--- src/rtl/otter_pipe_pkg.sv ---
// otter_pipe_pkg: types shared by the OTTER pipeline-control slice.
//   opcode_t   - RV32I major opcodes, shared with the core.
//   sb_entry_t - one packed scoreboard entry (register addresses are
//                zero-extended to SB_AW bits so the type is not tied to REG_AW).
//   SB_NOP     - the bubble entry (all fields zero).
package otter_pipe_pkg;

  typedef enum logic [6:0] {
    OP_LUI    = 7'b0110111,
    OP_AUIPC  = 7'b0010111,
    OP_JAL    = 7'b1101111,
    OP_JALR   = 7'b1100111,
    OP_BRANCH = 7'b1100011,
    OP_LOAD   = 7'b0000011,
    OP_STORE  = 7'b0100011,
    OP_IMM    = 7'b0010011,
    OP_REG    = 7'b0110011,
    OP_SYS    = 7'b1110011
  } opcode_t;

  // Widest register address the scoreboard can carry; REG_AW must not exceed it.
  localparam int unsigned SB_AW = 8;

  typedef struct packed {
    logic             valid;
    logic [SB_AW-1:0] rd;
    logic             we;
    logic             is_load;
    logic [SB_AW-1:0] rs1;
    logic [SB_AW-1:0] rs2;
    logic             uses1;
    logic             uses2;
  } sb_entry_t;

  localparam sb_entry_t SB_NOP = '0;

endpackage

--- src/rtl/otter_fwd_pick.sv ---
// otter_fwd_pick: priority search for the youngest scoreboard stage
// (k = 1..NSTAGES-1) that will write register src. Returns 0 when nothing
// matches, the source is not used, or the producer writes x0.
// Ports:
//   sb      - scoreboard entries, index 0 = EX (entry 0 is not searched)
//   src     - source register address of the EX instruction
//   use_src - EX instruction actually reads src
//   sel     - forwarding select (0 = regfile, k = stage k result)
module otter_fwd_pick
  import otter_pipe_pkg::*;
#(
  parameter int unsigned NSTAGES = 3,
  parameter int unsigned SEL_W   = $clog2(NSTAGES + 1)
) (
  input  sb_entry_t        sb [NSTAGES],
  input  logic [SB_AW-1:0] src,
  input  logic             use_src,
  output logic [SEL_W-1:0] sel
);

  // Scan oldest to youngest so the youngest match is the last assignment.
  always_comb begin
    sel = '0;
    for (int unsigned k = NSTAGES - 1; k >= 1; k--) begin
      if (use_src && sb[k].valid && sb[k].we && (sb[k].rd != '0) && (sb[k].rd == src))
        sel = SEL_W'(k);
    end
  end

  logic unused_sb;
  always_comb begin
    unused_sb = 1'b0;
    for (int unsigned k = 0; k < NSTAGES; k++)
      unused_sb = unused_sb ^ (^sb[k]);
  end

endmodule

--- src/rtl/otter_pipe_ctrl.sv ---
// otter_pipe_ctrl: hazard and pipeline-control unit for the pipelined OTTER.
// Tracks NSTAGES instructions from EX onward, drives operand-forwarding
// selects, the load-use stall/bubble and the redirect flush.
// Ports:
//   CLK, RST              - clock, synchronous active-high reset
//   ID_*                  - decode-stage instruction description
//   REDIRECT              - EX resolved a taken control transfer
//   MEM_STALL             - freezes the whole pipeline
//   FWD_SEL1/2            - EX operand source (0 = regfile, k = stage k)
//   STALL_IF/ID, BUBBLE_EX, FLUSH_IF/ID - pipeline control
//   STAGE_VALID           - valid bit per tracked stage
// Optional: `define PIPE_CTRL_PERF_EN adds saturating counters
//   PERF_STALL_CYC, PERF_BUBBLES, PERF_FLUSHES.
module otter_pipe_ctrl
  import otter_pipe_pkg::*;
#(
  parameter int unsigned NSTAGES  = 3,
  parameter int unsigned REG_AW   = 5,
  parameter int unsigned LOAD_USE = 1,
  parameter int unsigned SEL_W    = $clog2(NSTAGES + 1)
) (
  input  logic               CLK,
  input  logic               RST,
  input  logic               ID_VALID,
  input  logic [REG_AW-1:0]  ID_RS1,
  input  logic [REG_AW-1:0]  ID_RS2,
  input  logic               ID_USES_RS1,
  input  logic               ID_USES_RS2,
  input  logic [REG_AW-1:0]  ID_RD,
  input  logic               ID_WE,
  input  logic               ID_IS_LOAD,
  input  logic               REDIRECT,
  input  logic               MEM_STALL,
  output logic [SEL_W-1:0]   FWD_SEL1,
  output logic [SEL_W-1:0]   FWD_SEL2,
  output logic               STALL_IF,
  output logic               STALL_ID,
  output logic               BUBBLE_EX,
  output logic               FLUSH_IF,
  output logic               FLUSH_ID,
  output logic [NSTAGES-1:0] STAGE_VALID
`ifdef PIPE_CTRL_PERF_EN
  ,
  output logic [31:0]        PERF_STALL_CYC,
  output logic [31:0]        PERF_BUBBLES,
  output logic [31:0]        PERF_FLUSHES
`endif
);

  sb_entry_t        sb [NSTAGES];
  sb_entry_t        id_entry;
  logic             redirect_act;
  logic             load_use;
  logic             stall;
  logic             bubble;
  logic             flush;
  logic [SEL_W-1:0] sel1;
  logic [SEL_W-1:0] sel2;

  always_comb begin
    id_entry = '{valid:   ID_VALID,
                 rd:      SB_AW'(ID_RD),
                 we:      ID_WE,
                 is_load: ID_IS_LOAD,
                 rs1:     SB_AW'(ID_RS1),
                 rs2:     SB_AW'(ID_RS2),
                 uses1:   ID_USES_RS1,
                 uses2:   ID_USES_RS2};
  end

  otter_fwd_pick #(.NSTAGES(NSTAGES), .SEL_W(SEL_W)) u_pick1 (
    .sb(sb), .src(sb[0].rs1), .use_src(sb[0].uses1), .sel(sel1)
  );

  otter_fwd_pick #(.NSTAGES(NSTAGES), .SEL_W(SEL_W)) u_pick2 (
    .sb(sb), .src(sb[0].rs2), .use_src(sb[0].uses2), .sel(sel2)
  );

  // A load is unforwardable while it sits in stages 0..LOAD_USE-1.
  always_comb begin
    load_use = 1'b0;
    for (int unsigned j = 0; j < LOAD_USE; j++) begin
      if (sb[j].valid && sb[j].is_load && sb[j].we && (sb[j].rd != '0) &&
          ((ID_USES_RS1 && (sb[j].rd == id_entry.rs1)) ||
           (ID_USES_RS2 && (sb[j].rd == id_entry.rs2))))
        load_use = 1'b1;
    end
    load_use = load_use & ID_VALID;
  end

  assign redirect_act = REDIRECT & sb[0].valid & ~MEM_STALL;

  // Priority: reset, memory freeze, redirect (kills the stalled instruction),
  // then load-use.
  always_comb begin
    stall  = 1'b0;
    bubble = 1'b0;
    flush  = 1'b0;
    if (RST) begin
      stall = 1'b0;
    end else if (MEM_STALL) begin
      stall = 1'b1;
    end else if (redirect_act) begin
      flush = 1'b1;
    end else if (load_use) begin
      stall  = 1'b1;
      bubble = 1'b1;
    end
  end

  assign STALL_IF  = stall;
  assign STALL_ID  = stall;
  assign BUBBLE_EX = bubble;
  assign FLUSH_IF  = flush;
  assign FLUSH_ID  = flush;
  assign FWD_SEL1  = RST ? '0 : sel1;
  assign FWD_SEL2  = RST ? '0 : sel2;

  always_comb begin
    STAGE_VALID = '0;
    for (int unsigned k = 0; k < NSTAGES; k++)
      STAGE_VALID[k] = sb[k].valid & ~RST;
  end

  always_ff @(posedge CLK) begin
    if (RST) begin
      for (int unsigned k = 0; k < NSTAGES; k++)
        sb[k] <= SB_NOP;
    end else if (!MEM_STALL) begin
      for (int unsigned k = NSTAGES - 1; k >= 1; k--)
        sb[k] <= sb[k-1];
      sb[0] <= (bubble || flush) ? SB_NOP : id_entry;
    end
  end

`ifdef PIPE_CTRL_PERF_EN
  always_ff @(posedge CLK) begin
    if (RST) begin
      PERF_STALL_CYC <= '0;
      PERF_BUBBLES   <= '0;
      PERF_FLUSHES   <= '0;
    end else begin
      if (stall && (PERF_STALL_CYC != '1))
        PERF_STALL_CYC <= PERF_STALL_CYC + 32'd1;
      if (bubble && (PERF_BUBBLES != '1))
        PERF_BUBBLES <= PERF_BUBBLES + 32'd1;
      if (flush && (PERF_FLUSHES != '1))
        PERF_FLUSHES <= PERF_FLUSHES + 32'd1;
    end
  end
`endif

endmodule

--- config.mk ---
export PLATFORM = asap7
export DESIGN_NAME = otter_pipe_ctrl
export DESIGN_NICKNAME = d
export VERILOG_FILES = /design/src/rtl/otter_pipe_pkg.sv /design/src/rtl/otter_fwd_pick.sv /design/src/rtl/otter_pipe_ctrl.sv
export SDC_FILE = /design/constraint.sdc
export NUM_CORES = 1
export LEC_CHECK = 0
export BUFFER_PORTS_ARGS = -buffer_cell BUFx2_ASAP7_75t_R
export CORE_MARGIN = 3
export CORE_UTILIZATION = 40
export CORNER = WC
export CTS_CLUSTER_SIZE = 8
export DETAILED_ROUTE_END_ITERATION = 12
export PLACE_DENSITY = 0.56
export RECOVER_POWER = 25
export SYNTH_ARGS = -nofsm -noshare
export SYNTH_HDL_FRONTEND = slang
export SYNTH_HIERARCHICAL = 1
export SYNTH_MINIMUM_KEEP_SIZE = 0
export SYNTH_SLANG_ARGS = --single-unit
--- constraint.sdc ---
# times in ps, capacitances in fF
create_clock -name CLK -period 510 [get_ports CLK]
set_clock_uncertainty 20 [all_clocks]
set_input_delay 51 -clock CLK [delete_from_list [all_inputs] [get_ports CLK]]
set_output_delay 51 -clock CLK [all_outputs]
set_load 1 [all_outputs]
==> impl_metrics.toml, run 1 <==
[run_status]
status = "finished with violations"
violations = "negative setup slack"

[floorplan]
core_area_sq_um = 81.3
die_area_sq_um = 230
io_pins = 36
initial_core_util = 0.413
die-height_um = 15.2
rows = 33
die_w_um = 15.2

[timing]
finalSetupTns_ps = -19.9
fin_crit_ps = 521
worst_slack_ps = -10.6
rsz0062_at_grt = "yes"
setup_viol = 2
fmax_mhz = 1920
slew-limit-headroom = 0.567
maxSlewViolCount = 0
worst_pin_slew_ps = 138
final_hold_viol_count = 0
period_share = 1.02

[placement]
post-place-cells = 351
placed_cell_area_sq_um = 35.3
dpl.hpwl_um = 518
io_buffer_count = 35
gp_congestion = 0.515
place_ws_ps = 63.0

[critical_path]
reg2reg_from = "sb[78]"
rrSetupSlack_ps = 86
reg2reg_depth = 5
end_kind = "output port"
timing.rr.end = "sb[71]"
critical_path.max_fanout = 4
required_ps = 439
crit_path_start_kind = "flop"
criticalPathCategory = "flop to output port"
worstPathArrival_ps = 450

[power_and_ir_drop]
swShare = 0.282
p_switching_w = 0.0000398
power_frac_clock = 0.239
power.leakage_nw = 429
p_int_w = 0.000101
max-vdd-ir-drop_mv = 1.33
p_seq_frac = 0.486
powerDensity_mw_per_mm2 = 3620
combPwrFrac = 0.275

[finish]
syn_to_final_growth_pct = 15.7
nets = 355
design_area_sq_um = 38.9
largestRegisters = "sb x34"
largest_reg_flops = 34
nFillCells = 460
regMostFlops = "sb"
antenna_cells = 0
drive_above_1_share = 0.515
fin_cells = 398

[cts]
cts_tree = "done"
worstSkewPairLatency_ps = 78
cts.clk_slew.worst_paths_ps = 52
numCtsBuffers = 5
clock-sinks = 34
cts-root-buf = "BUFx2"
h-tree-depth = 2
cts_buffer_depth = 2

[detailed_routing]
wire_per_inst_um = 1.63
drtIter0Drc = 80
wirelength_um = 649
firstDrtPassIters = 3
num_vias = 2242
vias_per_cell = 5.63
drc = 0
ant_nets = 0

[hold_path]
min_path_type = "input pin to flop"
hp-start = "ID_USES_RS1"
min_path_cells = 3
worstHoldEndpoint = "sb[59]"

[global_routing]
grt_pass1_wl_mm = 1.02
grt_remaining_overflow = 0
grt_pass1_vias = 2086
grt_usage = 0.0351
grt_max_degree = 52

[logic_synthesis]
syn_inst = 268
synth.yosys.warnings = 34
postSynthAreaPerCell_sq_um = 0.125
syn_area_sq_um = 33.6

[job]
cap_violations = 0
==> placed cells by master (no fill, tap or decap) <==
master / n
AND2x2: 8
AND3x1: 2
AND4x1: 6
AND4x2: 4
AND5x1: 1
AO32x1: 20
AOI22x1: 1
BUFx2: 77
BUFx3: 4
BUFx4f: 1
BUFx5: 1
DFFHQNx1: 34
INVx1: 26
INVx2: 11
INVx3: 2
NAND2x1: 18
NOR2x1: 4
NOR2x2: 1
NOR3x2: 2
OA211x2: 15
OA21x2: 2
OR2x2: 1
OR4x1: 8
OR5x1: 5
TIELOx1: 36
XNOR2x2: 18
XOR2x2: 24
==> power groups by stage <==
stage	Clock [W]	Combinational (W)	Sequential, W
finish	0.0000337	0.0000388	0.0000685
global route	0.0000366	0.0000409	0.0000687
CTS	0.0000343	0.0000385	0.0000685
detailed placement	0	0.0000345	0.0000710
global placement	0	0.0000344	0.0000710
floorplan	0	0.0000343	0.0000707
==> metrics by stage <==
| step | utilization | power (W) | hold WS [ps] |
|---|---|---|---|
| after global placement | 0.434 | 0.000105 | 67.1 |
| after CTS | 0.476 | 0.000141 | 2.63 |
| after global routing | 0.479 | 0.000146 | 1.62 |
| final | 0.479 | 0.000141 | 6.77 |
| after floorplan | - | 0.000105 | 65.8 |
| after detailed placement | 0.434 | 0.000106 | 67.4 |
==> worst max-delay path by stage <==
stage	from	to
2_1_floorplan	sb[81]	sb[68]
3_3_place_gp	sb[24]	FWD_SEL1[1]
3_5_place_dp	sb[24]	FWD_SEL2[1]
4_1_cts	sb[49]	FWD_SEL1[1]
5_1_grt	sb[24]	FWD_SEL1[1]
6_report	sb[24]	FWD_SEL2[1]
==> metal layers <==
layer  up-vias  routed length (um)  track usage
M6           0                   0            0
M5           0                  38       0.0143
M7           -                   0            0
M2        1178                 244       0.0701
M4          26                  62       0.0198
M1         950                   -            -
M3          88                 304       0.0675
==> repair_timing <==
item | CTS | global route
resized for setup | 11 | 2
pin swaps | 11 | 8
hold buffers | 28 | 2
setup buffers | 9 | 0
hold endpoints to repair | 20 | 2
setup endpoints to repair | 4 | 6
==> final cells by class <==
type,instances,area [sq um],share of cell area
clock buffers,6,0.481,0.0124
flip-flops and latches,34,9.91,0.255
well taps,66,1.92,0.0495
repair buffers,77,5.72,0.147
clock inverters,2,0.146,0.00375
tie cells,36,1.57,0.0405
multi-input cells,140,17.4,0.447
inverters,37,1.78,0.0457
==> worst max-delay path: stages (launching register included) <==
cell and delay (ps):
DFFHQNx1 95, INVx2 29, XOR2x2 44, OR4x1 57, OR4x1 69, NOR3x2 23
AND2x2 30, BUFx3 26
Power figures use the tool's default switching activity.
==> run 2: changes to the inputs <==
--- a/config.mk
+++ b/config.mk
@@ -6,6 +6,7 @@
 export NUM_CORES = 1
 export LEC_CHECK = 0
 export BUFFER_PORTS_ARGS = -buffer_cell BUFx2_ASAP7_75t_R
+export CORE_ASPECT_RATIO = 0.7
 export CORE_MARGIN = 3
 export CORE_UTILIZATION = 40
 export CORNER = WC
==> run 2 against run 1 <==
  * The flow still finishes with violations (negative setup slack)
  * First-iteration DRC count did not move
  * Global-route usage barely moved
  * Count of clock-buffer cells in the layout fell by 1
==> impl_metrics.toml, run 2 (synthesized netlist as in run 1, its figures left out) <==
[finish]
fin_cells = 377
syn_to_final_growth_pct = 13.3
antenna_cells = 0
nets = 346
nFillCells = 456
largest_reg_flops = 34
regMostFlops = "sb"
final_cell_mix = "63 x BUFx2, 36 x TIELOx1, 34 x DFFHQNx1"
drive_above_1_share = 0.505
largestRegisters = "sb x34"
layout_commonest_cell = "BUFx2"
multiInputGateArea_sq_um = 17.4
seqCellArea_sq_um = 9.91

[timing]
whs_ps = 3.02
slew-limit-headroom = 0.599
period_share = 1.01
finalSetupTns_ps = -12.4
rsz0062_at_grt = "yes"
maxSlewViolCount = 0
final_hold_viol_count = 0
fmax_mhz = 1930
fin_crit_ps = 517
worst_slack_ps = -7.28
worst_pin_slew_ps = 128
setup_viol = 2

[detailed_routing]
ant_nets = 0
firstDrtPassIters = 4
dr_wl_m4_um = 60
drc = 0
vias_per_cell = 5.99
wirelength_um = 666
wl_m3_um = 296
wire_per_inst_um = 1.77
num_vias = 2259
drtIter0Drc = 80
routedLengthm2_um = 269

[cts]
cts.clk_slew.worst_paths_ps = 35
cts_tree = "done"
worstSkewPairLatency_ps = 80
numCtsBuffers = 5
h-tree-depth = 2
cts_buffer_depth = 2
clock-sinks = 34
cts-root-buf = "BUFx4"

[power_and_ir_drop]
swShare = 0.283
p_switching_w = 0.0000415
p_seq_frac = 0.470
powerDensity_mw_per_mm2 = 3850
p_int_w = 0.000105
power.leakage_nw = 425
power_frac_clock = 0.271
finalPower_w = 0.000146
combPwrFrac = 0.259
max-vdd-ir-drop_mv = 1.17

[critical_path]
crit_chain = "INVx2 > XNOR2x2 > AND4x2 > AND4x2 > NOR3x2 > AND2x2 > BUFx3"
end_kind = "output port"
critPathMaxStageDelay_ps = 90
crit_path_start_kind = "flop"
slowest_stage = "DFFHQNx1"
required_ps = 439
worstPathArrival_ps = 446
critical_path.max_fanout = 5
criticalPathCategory = "flop to output port"
cp_common_cell = "AND4x2"
reg2reg_depth = 4

[global_routing]
grt_remaining_overflow = 0
grt_pass1_vias = 2140
grt_max_degree = 52
grt_usage = 0.0350
grt_pass1_wl_mm = 1.04

[hold_path]
min_path_type = "input pin to flop"
min_path_cells = 3

[floorplan]
die-height_um = 13.7
core_area_sq_um = 79.5
rows = 27
die_w_um = 17.0
initial_core_util = 0.423
io_pins = 36
die_area_sq_um = 232

[placement]
post-place-cells = 338
io_buffer_count = 35
dpl.hpwl_um = 519
gp_congestion = 0.534

[job]
cap_violations = 0

[run_status]
violations = "negative setup slack"
status = "finished with violations"
[run 2: critical path, delay by kind of cell (launching register included)]
family                    cells  cell delay [ps]
and+or+nand+nor               4              172
DFF                           1               90
buffers and inverters         2               55
xor gates and xnor gates      1               47
[run 2: final cells by class]
class / instances / area share
tie: 36 / 0.0413
tap: 54 / 0.0413
sequential: 34 / 0.260
inverter: 37 / 0.0471
clock inverter: 3 / 0.00651
clock buffer: 5 / 0.0134
multi-input combinational: 140 / 0.456
timing repair buffer: 68 / 0.134
[run 2: power by group through the flow]
stage | sequential, W | clock, W | combinational [W]
6_report | 0.0000688 | 0.0000397 | 0.0000379
5_1_grt | 0.0000690 | 0.0000421 | 0.0000401
4_1_cts | 0.0000688 | 0.0000401 | 0.0000376
3_5_place_dp | 0.0000711 | 0 | 0.0000343
3_3_place_gp | 0.0000710 | 0 | 0.0000344
2_1_floorplan | 0.0000707 | 0 | 0.0000343
[run 2: final timing paths]
check | startpoint | to | slack, ps
setup / recovery | sb[53] | FWD_SEL2[1] | -7
hold / removal | ID_RD[0] | sb[78] | 3
setup reg to reg | sb[81] | sb[63] | 87
hold reg to reg | sb[76] | sb[76] | 84
[run 2: what timing repair did]
| action | CTS | global route |
|---|---|---|
| hold endpoints to repair | 20 | 2 |
| hold buffers | 21 | 2 |
| resized for setup | 12 | 2 |
| gates cloned | 0 | 0 |
| setup buffers | 8 | 0 |
| setup endpoints to repair | 4 | 4 |
| pin swaps | 17 | 9 |
[run 2: through the flow]
stage               utilization  area, sq um  worst slack [ps]
global route              0.479         38.1             -22.7
CTS                       0.477         37.9             -8.77
detailed placement        0.438         34.9              63.1
global placement          0.438         34.9              63.0
floorplan                     -         35.2              75.5
finish                    0.479         38.1             -7.28
[run 2: per-layer routing]
layer | GRT usage | part of all wire
M2 | 0.0732 | 0.40
M3 | 0.0653 | 0.44
M4 | 0.0188 | 0.090
M5 | 0.0137 | 0.060
M6 | 0 | 0
M7 | 0 | 0
==> run 3: changes to the inputs <==
--- a/config.mk
+++ b/config.mk
@@ -6,13 +6,15 @@
 export NUM_CORES = 1
 export LEC_CHECK = 0
 export BUFFER_PORTS_ARGS = -buffer_cell BUFx2_ASAP7_75t_R
+export CELL_PAD_IN_SITES_DETAIL_PLACEMENT = 1
+export CELL_PAD_IN_SITES_GLOBAL_PLACEMENT = 1
 export CORE_ASPECT_RATIO = 0.7
 export CORE_MARGIN = 3
 export CORE_UTILIZATION = 40
 export CORNER = WC
 export CTS_CLUSTER_SIZE = 8
 export DETAILED_ROUTE_END_ITERATION = 12
-export PLACE_DENSITY = 0.56
+export PLACE_DENSITY = 0.68
 export RECOVER_POWER = 25
 export SYNTH_ARGS = -nofsm -noshare
 export SYNTH_HDL_FRONTEND = slang
==> run 3 against run 2 <==
  * The flow still finishes with violations (negative setup slack)
  * Utilization fell by 0.13 points
  * Critical path depth did not move
  * Design area fell by 0.27%
  * Sequential cell count did not move
  * Cell count fell by 0.53%
  * Fmax fell by 0.34%
  * Non-clock buffer count fell by 2
  * Power rose by 3.7%
  * Global-route usage rose by 0.23 points
  * Routed wire length rose by 5.9%
  * Largest power group unchanged
  * Die area did not move
==> impl_metrics.toml, run 3 (synthesized netlist as in run 1, its figures left out) <==
[job]
cap_violations = 0

[finish]
design_area_sq_um = 38.0
antenna_cells = 0
largest_reg_flops = 34
syn_to_final_growth_pct = 13.0
fin_cells = 375
largestRegisters = "sb x34"
layout_commonest_cell = "BUFx2"
seqCellArea_sq_um = 9.91
drive_above_1_share = 0.498
multiInputGateArea_sq_um = 17.4
final_cell_mix = "63 x BUFx2, 36 x TIELOx1, 34 x DFFHQNx1"
nets = 344
regMostFlops = "sb"
nFillCells = 579

[critical_path]
end_kind = "output port"
criticalPathCategory = "flop to output port"
critical_path.max_fanout = 3
rrSetupSlack_ps = 88
reg2reg_depth = 5
required_ps = 439
crit_path_start_kind = "flop"
timing.rr.end = "sb[77]"
reg2reg_from = "sb[82]"
worstPathArrival_ps = 448

[detailed_routing]
wirelength_um = 705
ant_nets = 0
wire_per_inst_um = 1.88
drtIter0Drc = 48
vias_per_cell = 5.93
firstDrtPassIters = 2
num_vias = 2225
drc = 0

[cts]
cts_tree = "done"
h-tree-depth = 2
numCtsBuffers = 5
clock-sinks = 34
cts_buffer_depth = 2
cts-root-buf = "BUFx4"
worstSkewPairLatency_ps = 79
cts.clk_slew.worst_paths_ps = 34

[power_and_ir_drop]
power.leakage_nw = 423
p_seq_frac = 0.453
power_frac_clock = 0.297
swShare = 0.267
p_int_w = 0.000111
finalPower_w = 0.000152
powerDensity_mw_per_mm2 = 4000
combPwrFrac = 0.250
p_switching_w = 0.0000405
max-vdd-ir-drop_mv = 1.26

[hold_path]
min_path_cells = 3
hp-start = "ID_IS_LOAD"
worstHoldEndpoint = "sb[76]"
min_path_type = "input pin to flop"

[floorplan]
core_area_sq_um = 79.5
die_area_sq_um = 232
die_w_um = 17.0
io_pins = 36
initial_core_util = 0.423
rows = 27
die-height_um = 13.7

[timing]
worst_slack_ps = -9.02
fin_crit_ps = 519
whs_ps = 4.27
maxSlewViolCount = 0
worst_pin_slew_ps = 239
final_hold_viol_count = 0
fmax_mhz = 1930
slew-limit-headroom = 0.254
rsz0062_at_grt = "yes"
period_share = 1.02
setup_viol = 2

[run_status]
status = "finished with violations"
violations = "negative setup slack"

[global_routing]
grt_usage = 0.0373
grt_max_degree = 43
grt_remaining_overflow = 0
grt_pass1_vias = 2148
grt_pass1_wl_mm = 1.09

[placement]
dpl.hpwl_um = 554
placed_cell_area_sq_um = 34.8
io_buffer_count = 35
post-place-cells = 338
gp_congestion = 0.545
place_ws_ps = 59.5
==> run 3: changes by cell type in the layout (fill, tap and decap cells not counted), sizes merged <==
cell  delta
INV      -2
==> run 3: power groups by stage <==
stage / Combinational [W] / Clock (W) / Sequential [W]
floorplan: 0.0000343 / 0 / 0.0000707
global placement: 0.0000344 / 0 / 0.0000710
detailed placement: 0.0000345 / 0 / 0.0000710
CTS: 0.0000377 / 0.0000456 / 0.0000688
global route: 0.0000400 / 0.0000474 / 0.0000690
finish: 0.0000379 / 0.0000451 / 0.0000688
==> run 3: critical path, stage by stage (launching register included) <==
cell and delay (ps):
DFFHQNx1 78, INVx1 37, XOR2x2 50, OR4x1 56, OR4x1 70, NOR3x2 23, AND2x2 30, BUFx3 25
==> run 3: final cells by class <==
type | instances | share of cell area
inverter | 37 | 0.0468
multi-input combinational | 140 | 0.458
clock buffer | 7 | 0.0207
tap | 54 | 0.0415
tie | 36 | 0.0415
sequential | 34 | 0.261
clock inverter | 1 | 0.00269
timing repair buffer | 66 | 0.128
==> run 3: worst max-delay path by stage <==
stage | to | cells past startpoint | start | slack [ps]
after global routing | FWD_SEL2[1] | 7 | sb[22] | -20
after detailed placement | FWD_SEL2[1] | 7 | sb[24] | 59
after global placement | FWD_SEL1[1] | 7 | sb[22] | 62
final | FWD_SEL1[1] | 7 | sb[70] | -9
after floorplan | sb[68] | 7 | sb[81] | 75
after CTS | FWD_SEL1[1] | 7 | sb[50] | -7
==> run 3: what timing repair did <==
| action | CTS | global route |
|---|---|---|
| pin swaps | 16 | 1 |
| endpoints found under the hold margin | 20 | 0 |
| hold buffers | 21 | 0 |
| setup buffers | 7 | 1 |
| resized for setup | 11 | 2 |
| setup endpoints to repair | 4 | 4 |
==> run 3: per-layer routing <==
| layer | part of all wire | vias up | wire length (um) | global-route usage |
|---|---|---|---|---|
| M3 | 0.44 | 79 | 313 | 0.0699 |
| M7 | 0 | - | 0 | 0 |
| M6 | 0 | 0 | 0 | 0 |
| M2 | 0.41 | 1192 | 288 | 0.0795 |
| M5 | 0.045 | 0 | 32 | 0.0116 |
| M1 | - | 927 | - | - |
| M4 | 0.10 | 27 | 71 | 0.0208 |
==> run 3: metrics by stage <==
step	utilization	setup TNS (ps)
after detailed placement	0.437	0
after global placement	0.437	0
after CTS	0.476	-14.7
after global routing	0.478	-44.4
after floorplan	-	0
final	0.478	-13.9
